**src/rtl/sample_fifo_pkg.sv**
```systemverilog
// Shared sizing constants and helpers for the host-to-modulator sample FIFO.
// The host receiver and the modulator top level import the same constants.
package sample_fifo_pkg;

  localparam int SAMPLE_WIDTH      = 8;
  localparam int SAMPLE_FIFO_DEPTH = 64;
  localparam int SAMPLE_FIFO_AF    = 48;

  typedef enum logic [1:0] {
    OP_IDLE = 2'b00,
    OP_PUSH = 2'b01,
    OP_POP  = 2'b10,
    OP_BOTH = 2'b11
  } fifo_op_e;

  function automatic fifo_op_e classify_op(input logic do_wr, input logic do_rd);
    fifo_op_e op;
    case ({do_rd, do_wr})
      2'b01:   op = OP_PUSH;
      2'b10:   op = OP_POP;
      2'b11:   op = OP_BOTH;
      default: op = OP_IDLE;
    endcase
    return op;
  endfunction

endpackage

```
**src/rtl/sample_fifo_mem.sv**
```systemverilog
// Dual-port storage for sample_fifo: one synchronous write port, one
// asynchronous read port so the head word is visible without a read cycle.
module fifo_mem_dp #(
  parameter int DATA_WIDTH = 8,
  parameter int DEPTH      = 64,
  localparam int ADDR_WIDTH = $clog2(DEPTH)
) (
  input  logic                  clk,
  input  logic                  we,
  input  logic [ADDR_WIDTH-1:0] waddr,
  input  logic [DATA_WIDTH-1:0] wdata,
  input  logic [ADDR_WIDTH-1:0] raddr,
  output logic [DATA_WIDTH-1:0] rdata
);

  // Contents are intentionally not reset so this maps onto distributed RAM.
  logic [DATA_WIDTH-1:0] mem [DEPTH];

  always_ff @(posedge clk) begin
    if (we) begin
      mem[waddr] <= wdata;
    end
  end

  assign rdata = mem[raddr];

endmodule

```
**src/rtl/sample_fifo.sv**
```systemverilog
// Show-ahead byte FIFO between the host receiver and the PAM modulator,
// with occupancy, almost-full and sticky overflow/underflow reporting.
module sample_fifo
  import sample_fifo_pkg::*;
#(
  parameter int DATA_WIDTH   = SAMPLE_WIDTH,
  parameter int DEPTH        = SAMPLE_FIFO_DEPTH,
  parameter int AF_THRESHOLD = SAMPLE_FIFO_AF,
  localparam int LEVEL_WIDTH = $clog2(DEPTH + 1)
) (
  input  logic                   clk,
  input  logic                   rst,
  input  logic                   flush,
  input  logic [DATA_WIDTH-1:0]  wr_data,
  input  logic                   write,
  output logic                   full,
  output logic                   almost_full,
  output logic [DATA_WIDTH-1:0]  sample,
  input  logic                   read,
  output logic                   empty,
  output logic [LEVEL_WIDTH-1:0] level,
  output logic                   overflow,
  output logic                   underflow
);

  localparam int ADDR_WIDTH = $clog2(DEPTH);
  localparam logic [LEVEL_WIDTH-1:0] DEPTH_LVL = LEVEL_WIDTH'(DEPTH);
  localparam logic [LEVEL_WIDTH-1:0] AF_LVL    = LEVEL_WIDTH'(AF_THRESHOLD);
  localparam logic [LEVEL_WIDTH-1:0] ONE_LVL   = LEVEL_WIDTH'(1);
  localparam logic [ADDR_WIDTH-1:0]  ONE_PTR   = ADDR_WIDTH'(1);

  logic [ADDR_WIDTH-1:0]  wr_ptr;
  logic [ADDR_WIDTH-1:0]  rd_ptr;
  logic [ADDR_WIDTH-1:0]  wr_ptr_next;
  logic [ADDR_WIDTH-1:0]  rd_ptr_next;
  logic [LEVEL_WIDTH-1:0] level_next;
  logic                   overflow_next;
  logic                   underflow_next;
  logic                   do_rd;
  logic                   do_wr;
  logic                   mem_we;
  fifo_op_e               op;

  // A pop frees a slot in the same cycle, so a full FIFO still takes a write
  // when the modulator drains concurrently.
  assign do_rd  = read & ~empty;
  assign do_wr  = write & (~full | do_rd);
  assign op     = classify_op(do_wr, do_rd);
  assign mem_we = do_wr & ~flush;

  always_comb begin
    wr_ptr_next    = wr_ptr;
    rd_ptr_next    = rd_ptr;
    level_next     = level;
    overflow_next  = overflow | (write & ~do_wr);
    underflow_next = underflow | (read & empty);

    case (op)
      OP_PUSH: begin
        wr_ptr_next = wr_ptr + ONE_PTR;
        level_next  = level + ONE_LVL;
      end
      OP_POP: begin
        rd_ptr_next = rd_ptr + ONE_PTR;
        level_next  = level - ONE_LVL;
      end
      OP_BOTH: begin
        wr_ptr_next = wr_ptr + ONE_PTR;
        rd_ptr_next = rd_ptr + ONE_PTR;
      end
      default: begin
      end
    endcase

    if (flush) begin
      wr_ptr_next    = '0;
      rd_ptr_next    = '0;
      level_next     = '0;
      overflow_next  = 1'b0;
      underflow_next = 1'b0;
    end
  end

  // Flags are registered from the next occupancy so they line up with level.
  always_ff @(posedge clk or posedge rst) begin
    if (rst) begin
      wr_ptr      <= '0;
      rd_ptr      <= '0;
      level       <= '0;
      empty       <= 1'b1;
      full        <= 1'b0;
      almost_full <= 1'b0;
      overflow    <= 1'b0;
      underflow   <= 1'b0;
    end else begin
      wr_ptr      <= wr_ptr_next;
      rd_ptr      <= rd_ptr_next;
      level       <= level_next;
      empty       <= (level_next == '0);
      full        <= (level_next == DEPTH_LVL);
      almost_full <= (level_next >= AF_LVL);
      overflow    <= overflow_next;
      underflow   <= underflow_next;
    end
  end

  fifo_mem_dp #(
    .DATA_WIDTH (DATA_WIDTH),
    .DEPTH      (DEPTH)
  ) u_mem (
    .clk   (clk),
    .we    (mem_we),
    .waddr (wr_ptr),
    .wdata (wr_data),
    .raddr (rd_ptr),
    .rdata (sample)
  );

endmodule

```
**config.mk**
```make
export PLATFORM = ihp-sg13g2
export DESIGN_NAME = sample_fifo
export DESIGN_NICKNAME = d
export VERILOG_FILES = /design/src/rtl/sample_fifo_pkg.sv /design/src/rtl/sample_fifo_mem.sv /design/src/rtl/sample_fifo.sv
export SDC_FILE = /design/constraint.sdc
export NUM_CORES = 1
export LEC_CHECK = 0
export BUFFER_PORTS_ARGS = -buffer_cell sg13g2_buf_4
export CAP_MARGIN = 20
export CORE_MARGIN = 20
export CORE_UTILIZATION = 50
export CTS_BUF_LIST = sg13g2_buf_8
export DETAILED_ROUTE_END_ITERATION = 16
export GPL_ROUTABILITY_DRIVEN = 0
export PLACE_DENSITY = 0.73
export SLEW_MARGIN = 20
export SYNTH_ARGS = -nofsm -noshare
export SYNTH_HDL_FRONTEND = slang
export SYNTH_SLANG_ARGS = --single-unit
```
**constraint.sdc**
```tcl
create_clock -name clk -period 1.3 [get_ports clk]
set_clock_uncertainty 0.15 [all_clocks]
set_input_delay 0 -clock clk [delete_from_list [all_inputs] [get_ports clk]]
set_output_delay 0 -clock clk [all_outputs]
set_load 0.1 [all_outputs]
```
**ihp-sg13g2_excerpts/config.mk**
```make
# Excerpt of ihp-sg13g2/config.mk
# A value set with ?= is a default, which the design's own settings replace.
export DONT_USE_CELLS += \
sg13g2_lgcp_1 \
sg13g2_sighold \
sg13g2_slgcp_1 \
sg13g2_dfrbp_2
export MIN_ROUTING_LAYER    ?= Metal2
export MAX_ROUTING_LAYER    ?= Metal5
```
**ihp-sg13g2_excerpts/tech.lef**
```lef
# Excerpt of ihp-sg13g2/lef/sg13g2_tech.lef
LAYER Metal1
  TYPE ROUTING ;
  DIRECTION HORIZONTAL ;
  PITCH 0.42 ;
  WIDTH 0.16 ;
END Metal1
LAYER Metal2
  TYPE ROUTING ;
  DIRECTION VERTICAL ;
  PITCH 0.48 ;
  WIDTH 0.20 ;
END Metal2
LAYER Metal3
  TYPE ROUTING ;
  DIRECTION HORIZONTAL ;
  PITCH 0.42 ;
  WIDTH 0.20 ;
END Metal3
LAYER Metal4
  TYPE ROUTING ;
  DIRECTION VERTICAL ;
  PITCH 0.48 ;
  WIDTH 0.20 ;
END Metal4
LAYER Metal5
  TYPE ROUTING ;
  DIRECTION HORIZONTAL ;
  PITCH 0.42 ;
  WIDTH 0.20 ;
END Metal5
# Excerpt of ihp-sg13g2/lef/sg13g2_stdcell.lef
SITE CoreSite
  CLASS CORE ;
  SIZE 0.48 BY 3.78 ;
END CoreSite
```
**ihp-sg13g2_excerpts/setRC.tcl**
```tcl
# Excerpt of ihp-sg13g2/setRC.tcl
# kohm/um and pF/um, for estimates until the routed wires are extracted.
set_layer_rc -layer Metal2 -resistance 2.53519E-03 -capacitance 1.69121E-04
set_layer_rc -layer Metal3 -resistance 1.54329E-03 -capacitance 1.82832E-04
set_layer_rc -layer Metal4 -resistance 6.31424E-04 -capacitance 1.66454E-04
set_layer_rc -layer Metal5 -resistance 6.84051E-04 -capacitance 8.57431E-05
set_wire_rc -signal -resistance 2.07259E-03 -capacitance 1.73072E-04
set_wire_rc -clock -resistance 2.48603E-03 -capacitance 1.44812E-04
```
**ihp-sg13g2_excerpts/cells.lib**
```liberty
/* Excerpt of the cell library that the flow read, with its values unchanged. Cells: for some kinds
   of gate, the type with the most instances after synthesis of the first run. Some cells of the
   worst setup path after synthesis of the first run are included. Delay tables are given for some
   arcs of that path. Where several tables fit an arc's edges, the slowest sets its delay; tables
   that set no delay on this path are left out. The other tables are samples, cut to their first
   index points. Everything else is left out. */
/* ihp-sg13g2/lib/sg13g2_stdcell_typ_1p20V_25C.lib */
library (sg13g2_stdcell_typ_1p20V_25C) {
  delay_model : table_lookup;
  capacitive_load_unit (1,pf);
  leakage_power_unit : "1pW";
  time_unit : "1ns";
  voltage_unit : "1V";
  nom_temperature : 25;
  nom_voltage : 1.2;
  operating_conditions (sg13g2_stdcell_typ_1p20V_25C) {
    process : 1;
    temperature : 25;
    voltage : 1.2;
  }
  power_lut_template (POWER_7x7ds1) {
    variable_1 : input_transition_time;
    variable_2 : total_output_net_capacitance;
  }
  lu_table_template (TIMING_DELAY_7x7ds1) {
    variable_1 : input_net_transition;
    variable_2 : total_output_net_capacitance;
  }
  power_lut_template (passive_POWER_7x1ds1) {
    variable_1 : input_transition_time;
  }
  cell (sg13g2_a21o_1) {
    area : 12.7008;
    pin (X) {
      direction : "output";
      function : "((A1*A2)+B1)";
      max_capacitance : 0.3;
      timing () {
        related_pin : "A2";
        timing_sense : positive_unate;
        timing_type : combinational;
        when : "!B1";
        cell_rise (TIMING_DELAY_7x7ds1) {
          index_1 ("0.0186, 0.0966, 0.174, 0.3294, 0.6408, 1.263, 2.5074");
          index_2 ("0.001, 0.0234, 0.039, 0.0648, 0.108, 0.18, 0.3");
          values ( \
            "0.0846909, 0.155278, 0.199183, 0.271057, 0.390935, 0.59023, 0.922085", \
            "0.117911, 0.188922, 0.232824, 0.304773, 0.424575, 0.62442, 0.95584", \
            "0.142171, 0.214277, 0.258252, 0.330322, 0.450171, 0.649512, 0.981379", \
            "0.17877, 0.252846, 0.296815, 0.3688, 0.488619, 0.687889, 1.01985", \
            "0.232075, 0.311295, 0.355585, 0.427341, 0.546953, 0.74658, 1.07855", \
            "0.304253, 0.394796, 0.439326, 0.510855, 0.629981, 0.829792, 1.16153", \
            "0.400099, 0.509819, 0.556676, 0.629451, 0.749362, 0.949057, 1.28164" \
          );
        }
      }
    }
    pin (A1) {
      direction : "input";
      capacitance : 0.00271758;
      rise_capacitance : 0.00270998;
      fall_capacitance : 0.00272519;
    }
    pin (A2) {
      direction : "input";
      capacitance : 0.00280734;
      rise_capacitance : 0.00285139;
      fall_capacitance : 0.00276328;
    }
    pin (B1) {
      direction : "input";
      capacitance : 0.00263163;
      rise_capacitance : 0.00269596;
      fall_capacitance : 0.00256731;
    }
  }
  cell (sg13g2_buf_1) {
    area : 7.2576;
    cell_leakage_power : 110.317;
    pin (X) {
      direction : "output";
      function : "A";
      max_capacitance : 0.3;
    }
    pin (A) {
      direction : "input";
      capacitance : 0.00226339;
      rise_capacitance : 0.00229273;
      fall_capacitance : 0.00223405;
    }
  }
  cell (sg13g2_dfrbpq_1) {
    area : 48.9888;
    cell_leakage_power : 510.516;
    pin (Q) {
      direction : "output";
      function : "IQ";
      max_capacitance : 0.3;
      timing () {
        related_pin : "CLK";
        timing_sense : non_unate;
        timing_type : rising_edge;
        cell_rise (TIMING_DELAY_7x7ds1) {
          index_1 ("0.0186, 0.0966, 0.174, 0.3294, 0.6408, 1.263, 2.5074");
          index_2 ("0.001, 0.0234, 0.039, 0.0648, 0.108, 0.18, 0.3");
          values ( \
            "0.156312, 0.221556, 0.264872, 0.336742, 0.456284, 0.655461, 0.98727", \
            "0.193883, 0.259702, 0.303134, 0.374646, 0.494267, 0.693571, 1.02603", \
            "0.219552, 0.28525, 0.328671, 0.400172, 0.519756, 0.718981, 1.05283", \
            "0.258003, 0.323679, 0.367198, 0.438686, 0.558207, 0.75734, 1.0894", \
            "0.313349, 0.378983, 0.422406, 0.494019, 0.613563, 0.812697, 1.14462", \
            "0.389671, 0.455303, 0.498808, 0.570266, 0.689911, 0.889149, 1.22102", \
            "0.492522, 0.55849, 0.601935, 0.673454, 0.793027, 0.992345, 1.32417" \
          );
        }
      }
    }
    pin (CLK) {
      direction : "input";
      capacitance : 0.00276968;
      rise_capacitance : 0.00296935;
      fall_capacitance : 0.00253673;
      internal_power () {
        rise_power (passive_POWER_7x1ds1) {
          index_1 ("0.0186, 0.0966, 0.174");
          values ( \
            "0.0110468, 0.0106605, 0.0106869" \
          );
        }
      }
    }
    pin (D) {
      direction : "input";
      capacitance : 0.00141962;
      rise_capacitance : 0.00140953;
      fall_capacitance : 0.00142972;
    }
    pin (RESET_B) {
      direction : "input";
      capacitance : 0.00508666;
      rise_capacitance : 0.00509659;
      fall_capacitance : 0.00507838;
    }
    ff (IQ,IQN) {
      clear : "RESET_B'";
      clocked_on : "CLK";
      next_state : "D";
    }
  }
  cell (sg13g2_mux2_1) {
    area : 18.144;
    cell_leakage_power : 246.339;
    pin (X) {
      direction : "output";
      function : "(!S*A0)+(S*A1)";
      max_capacitance : 0.3;
      internal_power () {
        related_pin : "S";
        rise_power (POWER_7x7ds1) {
          index_1 ("0.0186, 0.0966, 0.174");
          index_2 ("0.001, 0.0234, 0.039");
          values ( \
            "0.00907677, 0.00945737, 0.00948487", \
            "0.00898543, 0.00934673, 0.00940513", \
            "0.00895423, 0.00924473, 0.00930633" \
          );
        }
      }
    }
    pin (A0) {
      direction : "input";
      capacitance : 0.00278055;
      rise_capacitance : 0.00282301;
      fall_capacitance : 0.00273808;
    }
    pin (A1) {
      direction : "input";
      capacitance : 0.00288461;
      rise_capacitance : 0.0029269;
      fall_capacitance : 0.00284232;
    }
    pin (S) {
      direction : "input";
      capacitance : 0.00505031;
      rise_capacitance : 0.00509659;
      fall_capacitance : 0.00500403;
    }
  }
  cell (sg13g2_nor2_1) {
    area : 7.2576;
    cell_leakage_power : 82.9235;
    pin (Y) {
      direction : "output";
      function : "!(A+B)";
      max_capacitance : 0.3;
    }
    pin (A) {
      direction : "input";
      capacitance : 0.00304068;
      rise_capacitance : 0.00301218;
      fall_capacitance : 0.00306918;
    }
    pin (B) {
      direction : "input";
      capacitance : 0.00291906;
      rise_capacitance : 0.00299277;
      fall_capacitance : 0.00284534;
    }
  }
  cell (sg13g2_o21ai_1) {
    area : 9.072;
    pin (Y) {
      direction : "output";
      function : "!((A1+A2)*B1)";
      max_capacitance : 0.3;
      timing () {
        related_pin : "A2";
        timing_sense : negative_unate;
        timing_type : combinational;
        cell_rise (TIMING_DELAY_7x7ds1) {
          index_1 ("0.0186, 0.0966, 0.174, 0.3294, 0.6408, 1.263, 2.5074");
          index_2 ("0.001, 0.0234, 0.039, 0.0648, 0.108, 0.18, 0.3");
          values ( \
            "0.0584838, 0.216364, 0.323736, 0.501108, 0.797254, 1.29094, 2.11355", \
            "0.0878974, 0.251992, 0.359716, 0.537206, 0.834034, 1.32767, 2.1505", \
            "0.108542, 0.286795, 0.394957, 0.572486, 0.869307, 1.3633, 2.186", \
            "0.138326, 0.351492, 0.466028, 0.646014, 0.942668, 1.43697, 2.25916", \
            "0.182284, 0.454787, 0.590403, 0.787454, 1.09313, 1.58775, 2.4096", \
            "0.246029, 0.602823, 0.773941, 1.01491, 1.36082, 1.8818, 2.7062", \
            "0.341258, 0.812032, 1.03885, 1.34698, 1.78162, 2.39048, 3.28783" \
          );
        }
      }
    }
    pin (A1) {
      direction : "input";
      capacitance : 0.00337155;
      rise_capacitance : 0.00346418;
      fall_capacitance : 0.00327892;
    }
    pin (A2) {
      direction : "input";
      capacitance : 0.0033406;
      rise_capacitance : 0.00352754;
      fall_capacitance : 0.00315366;
    }
    pin (B1) {
      direction : "input";
      capacitance : 0.00320963;
      rise_capacitance : 0.00329962;
      fall_capacitance : 0.00311964;
    }
  }
}
```
# --- Use of the excerpt's cells after synthesis of the first run ---
synth_cell_usage:
  columns: ["cell_type", "count", "area_um2"]
  rows:
  - ["dfrbpq_1", 536, 26258.0]
  - ["mux2_1", 528, 9580.0]
  - ["buf_1", 78, 566.1]
  - ["nor2_1", 55, 399.2]
  - ["o21ai_1", 34, 308.4]
  - ["a21o_1", 5, 63.5]
  - ["other types (31)", 553, 9780.3]
  - ["total", 1789, 46955.5]

# --- Slew, load and delay along the worst setup path after synthesis of the first run ---
# OpenSTA, ideal clock, no wires.
synth_launch:
  kind: "flip-flop to output port"
  launch_clk_at_ns: 0.0000
synth_path_arcs:
  columns: ["cell_type", "pins", "edge_in_out", "input_transition_ns", "fanout", "load_cap_pF", "arc_delay_ns", "t_out_ns"]
  rows:
  - ["dfrbpq_1", "CLK->Q", "rise->rise", 0.0000, 1, 0.0039, 0.1557, 0.1557]
  - ["buf_4", "A->X", "rise->rise", 0.0281, 4, 0.0311, 0.1006, 0.2562]
  - ["buf_4", "A->X", "rise->rise", 0.0480, 10, 0.0720, 0.1449, 0.4011]
  - ["buf_4", "A->X", "rise->rise", 0.0869, 10, 0.0792, 0.1721, 0.5733]
  - ["o21ai_1", "A1->Y", "rise->fall", 0.0942, 1, 0.0030, 0.0818, 0.6550]
  - ["a22oi_1", "A2->Y", "fall->rise", 0.0458, 1, 0.0028, 0.0828, 0.7378]
  - ["a21o_1", "A2->X", "rise->rise", 0.0674, 1, 0.0032, 0.1123, 0.8502]
  - ["a22oi_1", "B1->Y", "rise->fall", 0.0304, 1, 0.0032, 0.0523, 0.9025]
  - ["o21ai_1", "A2->Y", "fall->rise", 0.0580, 1, 0.1000, 0.7609, 1.6634]
synth_path_end:
  arrival_ns: 1.6634
  required_ns: 1.1500
  path_slack_ns: -0.5134

==> results of run 1 <==
## synth_stat cells, drive strengths merged
library cell  number  area [um^2]
tiehi              1         7.26
a21oi             26          241
and3               8          102
xnor2             10          145
xor2               8          116
nor4               5         76.2
and4               2         29.0
mux2             528         9580
nor3              11          114
nand2             72          628
dfrbpq           536        26300
or2                3         27.2
a21o               5         63.5
a22oi             30          325
nand2b            35          318
nor2              60          454
or4                1         14.5
inv               17         96.2
nor2b             11         99.8
buf              211         2810
and2              17          154
nand3             21          191
a221oi            11          160
nand4              4         43.5
mux4             120         4570
o21ai             34          308
or3                2         25.4
## sequential cells by signal (all words and copies together) (netlist names)
signal	flops
overflow	1
level	7
full	1
wr_ptr	6
u_mem.mem	512
almost_full	1
underflow	1
empty	1
rd_ptr	6
## critical path, delay by kind of cell (launching register included)
family / cells / cell delay (ns)
buf+inv: 6 / 0.66
mux: 2 / 0.38
flops: 1 / 0.20
compound gates: 2 / 0.34
## repair_timing
| item | CTS | global route |
|---|---|---|
| gates resized for setup | 47 | 29 |
| hold buffers | 13 | 0 |
| setup buffers | 21 | 7 |
| pin swaps | 42 | 29 |
| setup endpoints to repair | 529 | 540 |
| hold endpoints to repair | 452 | 0 |
## cell type report
| class | count | area, um^2 | share of cell area |
|---|---|---|---|
| tie cells | 512 | 3720 | 0.0650 |
| repair buffers | 512 | 6740 | 0.118 |
| multi-input cells | 1024 | 18100 | 0.316 |
| inverters | 17 | 99.8 | 0.00175 |
| flip-flops and latches | 536 | 26300 | 0.460 |
| clock buffers | 97 | 2290 | 0.0400 |
## worst min path at each step
stage,startpoint,end,depth (start not counted)
5_1_grt,wr_data[7],u_mem.mem[1][7]$_DFFE_PP_,3
2_1_floorplan,read,underflow$_DFF_PP0_,2
3_3_place_gp,flush,rd_ptr[0]$_DFFE_PP0P_,2
3_5_place_dp,flush,rd_ptr[2]$_DFFE_PP0P_,2
6_report,wr_data[7],u_mem.mem[1][7]$_DFFE_PP_,3
4_1_cts,wr_data[7],u_mem.mem[1][7]$_DFFE_PP_,3
## logic make-up (layout without fill, tap and decap cells)
family	Yosys count	count (layout)	share of synthesized area
mux	648	648	0.301
compound gates	106	106	0.0234
xor+xnor	18	18	0.00556
flops	536	536	0.559
simple gates	252	252	0.0485
buf+inv	228	626	0.0618
other cells	1	512	0.000155
## layer usage
metal,routed length [um],share of wire,up-vias
Metal4,2470,0.027,4
Metal5,16,0.00017,-
Metal2,49300,0.53,7689
Metal1,-,-,8282
Metal3,40900,0.44,317
## power breakdown
| group | internal (mW) | switching, mW |
|---|---|---|
| Sequential | 23.1 | 0.226 |
| Combinational | 3.68 | 2.97 |
| Clock | 5.48 | 4.25 |
| Total | 32.2 | 7.44 |
## through the flow
| step | worst slack [ns] | setup TNS (ns) |
|---|---|---|
| 5_1_grt | -0.949 | -106.15 |
| 3_3_place_gp | -0.544 | -61.38 |
| 6_report | -0.819 | -70.78 |
| 2_1_floorplan | -0.394 | -23.82 |
| 4_1_cts | -0.883 | -62.10 |
| 3_5_place_dp | -0.562 | -64.60 |
==> impl_metrics.csv, run 1 <==
group,metric,value,unit
floorplan,rows,80,
place,port_buffers,32,
logic_synthesis,synth_cells,1789,
grt,grtUsagemetal2,0.245,
logic_synthesis,synth_cell_type_count,37,
cells_and_area,final-instance-count-excl-fill,2698,
timing,maxSlewHeadroom,0.884,
clock_network,cts_buffer_depth,3,
critical_path,reg2reg_from,"empty$_DFF_PP1_",
grt,grt_pass1_wl,137000,um
critical_path,endpoint_kind,"primary output",
clock_network,cts_buffers,84,
floorplan,die_x,346,um
grt,top_usage_layer,"Metal2",
timing,slew_violations,0,
clock_network,htree_levels,4,
detailed_routing,viasPerCell,6.04,
grt,grt_use_metal3,0.161,
timing,fmax,472,MHz
grt,grt_overflow,0,
cells_and_area,drive_gt1_frac,0.170,
critical_path,endpoint,"sample[3]",
status,violations,"fanout limit, setup timing",
detailed_routing,dr.pass1.iters,4,
place,hpwl,69200,um
timing,hold_viol_final,0,
critical_path,rrSetupSlack,-0.18,ns
floorplan,dieArea,120000,um^2
timing,worst_slack,-0.819,ns
critical_path,slowest_delay,0.26,ns
floorplan,io_pins,33,
floorplan,die-height,346,um
detailed_routing,num_vias,16300,
detailed_routing,wl,92700,um
power,p_leak,2640,nW
cells_and_area,final_common_cell,"mux2_1",
timing,worst_pin_slew,0.292,ns
clock_network,clk_latency,0.38,ns
clock_network,cts_root_buffer,"buf_8",
cells_and_area,finish.utilization,0.617,
cells_and_area,area_growth,21.8,%
critical_path,crit_start,"rd_ptr[0]$_DFFE_PP0P_",
floorplan,initial_core_util,0.507,
critical_path,r2r_cells,9,
detailed_routing,route.detailed.drc,0,
cells_and_area,n_antenna_cell,0,
logic_synthesis,syn_area_per_cell,26.2,um^2
timing,rsz0062_at_grt,"yes",
timing,worst_hold_slack,0.0759,ns
power,power,39.7,mW
hold_path,hp-class,"input port to flop",
place,dp_cells,2567,
detailed_routing,final_antenna_net_count,0,
clock_network,clock_sinks,536,
power,powerDensity,694,nW/um^2
grt,grt_pass1_vias,17600,
clock_network,clk_pin_slew,0.03,ns
critical_path,slowest_stage,"mux4_1",
detailed_routing,first_iter_violations,735,
status,status,"finished with violations",
timing,layout_worst_path_cycle_share,1.63,
place,place_area,54000,um^2
timing,post-route-min-period,2.12,ns
grt,use_metal4,0.00340,
critical_path,critPathLaunchType,"flop",
grt,grt_max_degree,17,
cells_and_area,fin_nets,2700,
critical_path,path_cells,"buf_8, buf_2, buf_16, buf_1, mux4_1, mux2_1, a22oi_1, o21ai_1, buf_2, buf_8",
floorplan,taps,0,
logic_synthesis,ys_ff_latch,536,
floorplan,core_area,92600,um^2
critical_path,crit_required,1.15,ns
clock_network,cts_tree,"built",
logic_synthesis,synth-seq-area-share,0.559,
grt,grtUsageTotal,0.100,
detailed_routing,wl_per_cell,34.4,um
logic_synthesis,syn_area,47000,um^2
cells_and_area,mostFrequentLayoutCells,"528 x mux2_1, 525 x dfrbpq_1, 512 x tiehi",
cells_and_area,fin_area,57200,um^2
logic_synthesis,synth-warning-count,1,
cells_and_area,fillerInstances,4302,
critical_path,cp_max_fo,7,
timing,drv_fanout,1,
critical_path,r2r_end,"u_mem.mem[40][1]$_DFFE_PP_",
critical_path,critical_path_class,"flop to primary output",
timing,finalSetupViolCount,526,
grt,antenna_found_initial,1,
run,max-cap-violations,0,
critical_path,crit_arrival,1.97,ns
power,ir_drop,0.00767,V
(Power assumes the default switching activity.)
==> run 2: changes to the inputs <==
--- a/config.mk
+++ b/config.mk
@@ -10,10 +10,12 @@
 export CORE_MARGIN = 20
 export CORE_UTILIZATION = 50
 export CTS_BUF_LIST = sg13g2_buf_8
+export CTS_CLUSTER_DIAMETER = 150
 export DETAILED_ROUTE_END_ITERATION = 16
 export GPL_ROUTABILITY_DRIVEN = 0
 export PLACE_DENSITY = 0.73
 export SLEW_MARGIN = 20
 export SYNTH_ARGS = -nofsm -noshare
 export SYNTH_HDL_FRONTEND = slang
+export SYNTH_HIERARCHICAL = 1
 export SYNTH_SLANG_ARGS = --single-unit
==> impl_metrics.csv, run 2 <==
group,metric,value,unit
timing,layout_worst_path_cycle_share,1.58,
logic_synthesis,synth_ff_type,"dfrbpq_1",
timing,worst_hold_slack,0.0193,ns
grt,antenna_found_initial,1,
timing,worst_slack,-0.756,ns
detailed_routing,dr.pass1.iters,5,
grt,grt_pass1_vias,17600,
detailed_routing,route.detailed.drc,0,
timing,slew_violations,0,
cells_and_area,top_register,"u_mem/mem",
logic_synthesis,synth_cells,1746,
critical_path,cpMostUsedCell,"mux4_1",
critical_path,rrSetupSlack,-0.28,ns
clock_network,cts_tree,"built",
place,hpwl,65500,um
floorplan,die_x,347,um
logic_synthesis,yosys.cell_count.top_type,"mux2_1",
place,port_buffers,32,
detailed_routing,final_antenna_net_count,0,
clock_network,cts_buffers,84,
power,p_leak,2620,nW
timing,rsz0062_at_grt,"yes",
critical_path,crit_required,1.15,ns
critical_path,critPathLaunchType,"flop",
hold_path,hp-class,"input port to flop",
clock_network,clock_sinks,536,
logic_synthesis,synth-warning-count,4,
cells_and_area,top_regs,"u_mem/mem x512, level x7",
critical_path,crit_start,"rd_ptr[2]$_DFFE_PP0P_",
floorplan,io_pins,33,
hold_path,min-delay-start,"write",
timing,drv_fanout,1,
cells_and_area,drive_gt1_frac,0.164,
status,violations,"fanout limit, setup timing",
critical_path,reg2reg_from,"empty$_DFF_PP1_",
power,powerDensity,649,nW/um^2
status,status,"finished with violations",
logic_synthesis,synth_area_leader_cell,"dfrbpq_1",
timing,maxSlewHeadroom,0.886,
clock_network,hold_buffers,13,
logic_synthesis,synthTopCellsByArea,"dfrbpq_1 56%, mux2_1 21%, mux4_1 11%",
floorplan,initial_core_util,0.509,
grt,grtUsageTotal,0.0957,
detailed_routing,viasPerCell,5.88,
logic_synthesis,syn_area_per_cell,27.0,um^2
logic_synthesis,synth_comb_area_leader,"multiplexers",
floorplan,dieArea,121000,um^2
critical_path,cp_max_fo,5,
critical_path,endpoint_kind,"primary output",
logic_synthesis,synth-simple-area-share,0.0498,
logic_synthesis,synth_top_area_frac,0.556,
logic_synthesis,syn_area,47200,um^2
critical_path,slowest_delay,0.26,ns
logic_synthesis,synth_cell_type_count,43,
cells_and_area,mostFrequentLayoutCells,"534 x mux2_1, 526 x dfrbpq_1, 512 x tiehi",
floorplan,taps,0,
timing,hold_viol_final,0,
cells_and_area,final_common_cell,"mux2_1",
clock_network,cts_buffer_depth,3,
power,ir_drop,0.0226,V
logic_synthesis,synth_xor_area_frac,0.00461,
timing,finalSetupViolCount,530,
place,dpl_worst_slack,-0.484,ns
critical_path,critical_path_class,"flop to primary output",
clock_network,clk_latency,0.38,ns
cells_and_area,fin_nets,2717,
cells_and_area,area_growth,22.0,%
critical_path,path_cells,"buf_16, buf_1, mux4_1, mux4_1, mux2_2, nand2_1, nand3_1, buf_8",
clock_network,htree_levels,4,
detailed_routing,wl_per_cell,32.8,um
floorplan,core_area,92800,um^2
cells_and_area,n_antenna_cell,0,
grt,grt_overflow,0,
logic_synthesis,synthMuxAreaShare,0.316,
detailed_routing,first_iter_violations,617,
logic_synthesis,netlist_top_cells_count,"538 x mux2_1, 536 x dfrbpq_1, 134 x mux4_1, 96 x nor2_1, 74 x buf_4",
run,max-cap-violations,0,
clock_network,cts_root_buffer,"buf_8",
logic_synthesis,ys_ff_latch,536,
timing,fmax,486,MHz
grt,grt_pass1_wl,134000,um
cells_and_area,largest_reg_flops,512,
critical_path,crit_arrival,1.91,ns
timing,worst_pin_slew,0.287,ns
detailed_routing,num_vias,16000,
logic_synthesis,synth-seq-area-share,0.556,
critical_path,slowest_stage,"mux4_1",
timing,setup_tns,-105.61,ns
floorplan,die-height,347,um
logic_synthesis,synth_compound_area_frac,0.00972,
floorplan,rows,80,
detailed_routing,wl,89100,um
timing,post-route-min-period,2.06,ns
clock_network,clk_pin_slew,0.03,ns
grt,grt_max_degree,17,
run 2: logic make-up (layout without fill, tap and decap cells):
logic type	after synthesis	in the layout
muxes	674	674
DFF	536	536
and+or+nand+nor	257	257
buffers and inverters	216	674
AOI/OAI and AO/OA	47	47
xor gates and xnor gates	15	15
other	1	512
run 2: layout make-up:
| cell class | count | area, um^2 |
|---|---|---|
| fillers | 4297 | 35200 |
| flip-flops and latches | 536 | 26300 |
| multi-input cells | 993 | 18200 |
| repair buffers | 557 | 7020 |
| tie cells | 512 | 3720 |
| clock buffers | 97 | 2290 |
| inverters | 20 | 120 |
run 2: worst paths after layout:
check / cells after the start / end
max in group asynchronous: 4 / rd_ptr[5]$_DFFE_PP0P_
setup / recovery: 8 / sample[7]
min in group asynchronous: 3 / rd_ptr[2]$_DFFE_PP0P_
hold / removal: 9 / wr_ptr[0]$_DFFE_PP0P_
hold reg to reg: 2 / overflow$_DFF_PP0_
setup reg to reg: 10 / u_mem/mem[42][7]$_DFFE_PP_
run 2: what timing repair did:
action,4_1_cts,5_1_grt
endpoints found under the setup margin,527,536
setup buffers,13,21
resized for setup,46,30
endpoints found under the hold margin,382,1
pin swaps,20,18
run 2: where the power goes:
part	switching [mW]	internal [mW]
sequential	0.192	23.0
clock	4.19	5.48
combinational	2.33	2.23
run 2: per-layer routing:
metal   vias up  routed length (um)  GRT usage
Metal5        -                   0          0
Metal4        0                1530   0.000940
Metal3      219               40100      0.159
Metal2     7451               47500      0.230
Metal1     8291                   -          -
run 2: per-stage QoR:
stage / instances / instance area, um^2 / utilization / total power, mW
3_5_place_dp: 2586 / 54400 / 0.586 / 27.6
6_report: 2715 / 57600 / 0.621 / 37.4
4_1_cts: 2709 / 57400 / 0.619 / 37.4
3_3_place_gp: 2586 / 54400 / 0.586 / 27.5
2_1_floorplan: 2257 / 51600 / - / 26.3
5_1_grt: 2715 / 57600 / 0.621 / 38.3
run 2: worst max-delay path, delay by kind of cell (launching register included):
| kind | cells | cell delay, ns |
|---|---|---|
| multiplexers | 3 | 0.69 |
| buffers and inverters | 3 | 0.38 |
| AND/OR/NAND/NOR | 2 | 0.23 |
| flip-flops | 1 | 0.21 |
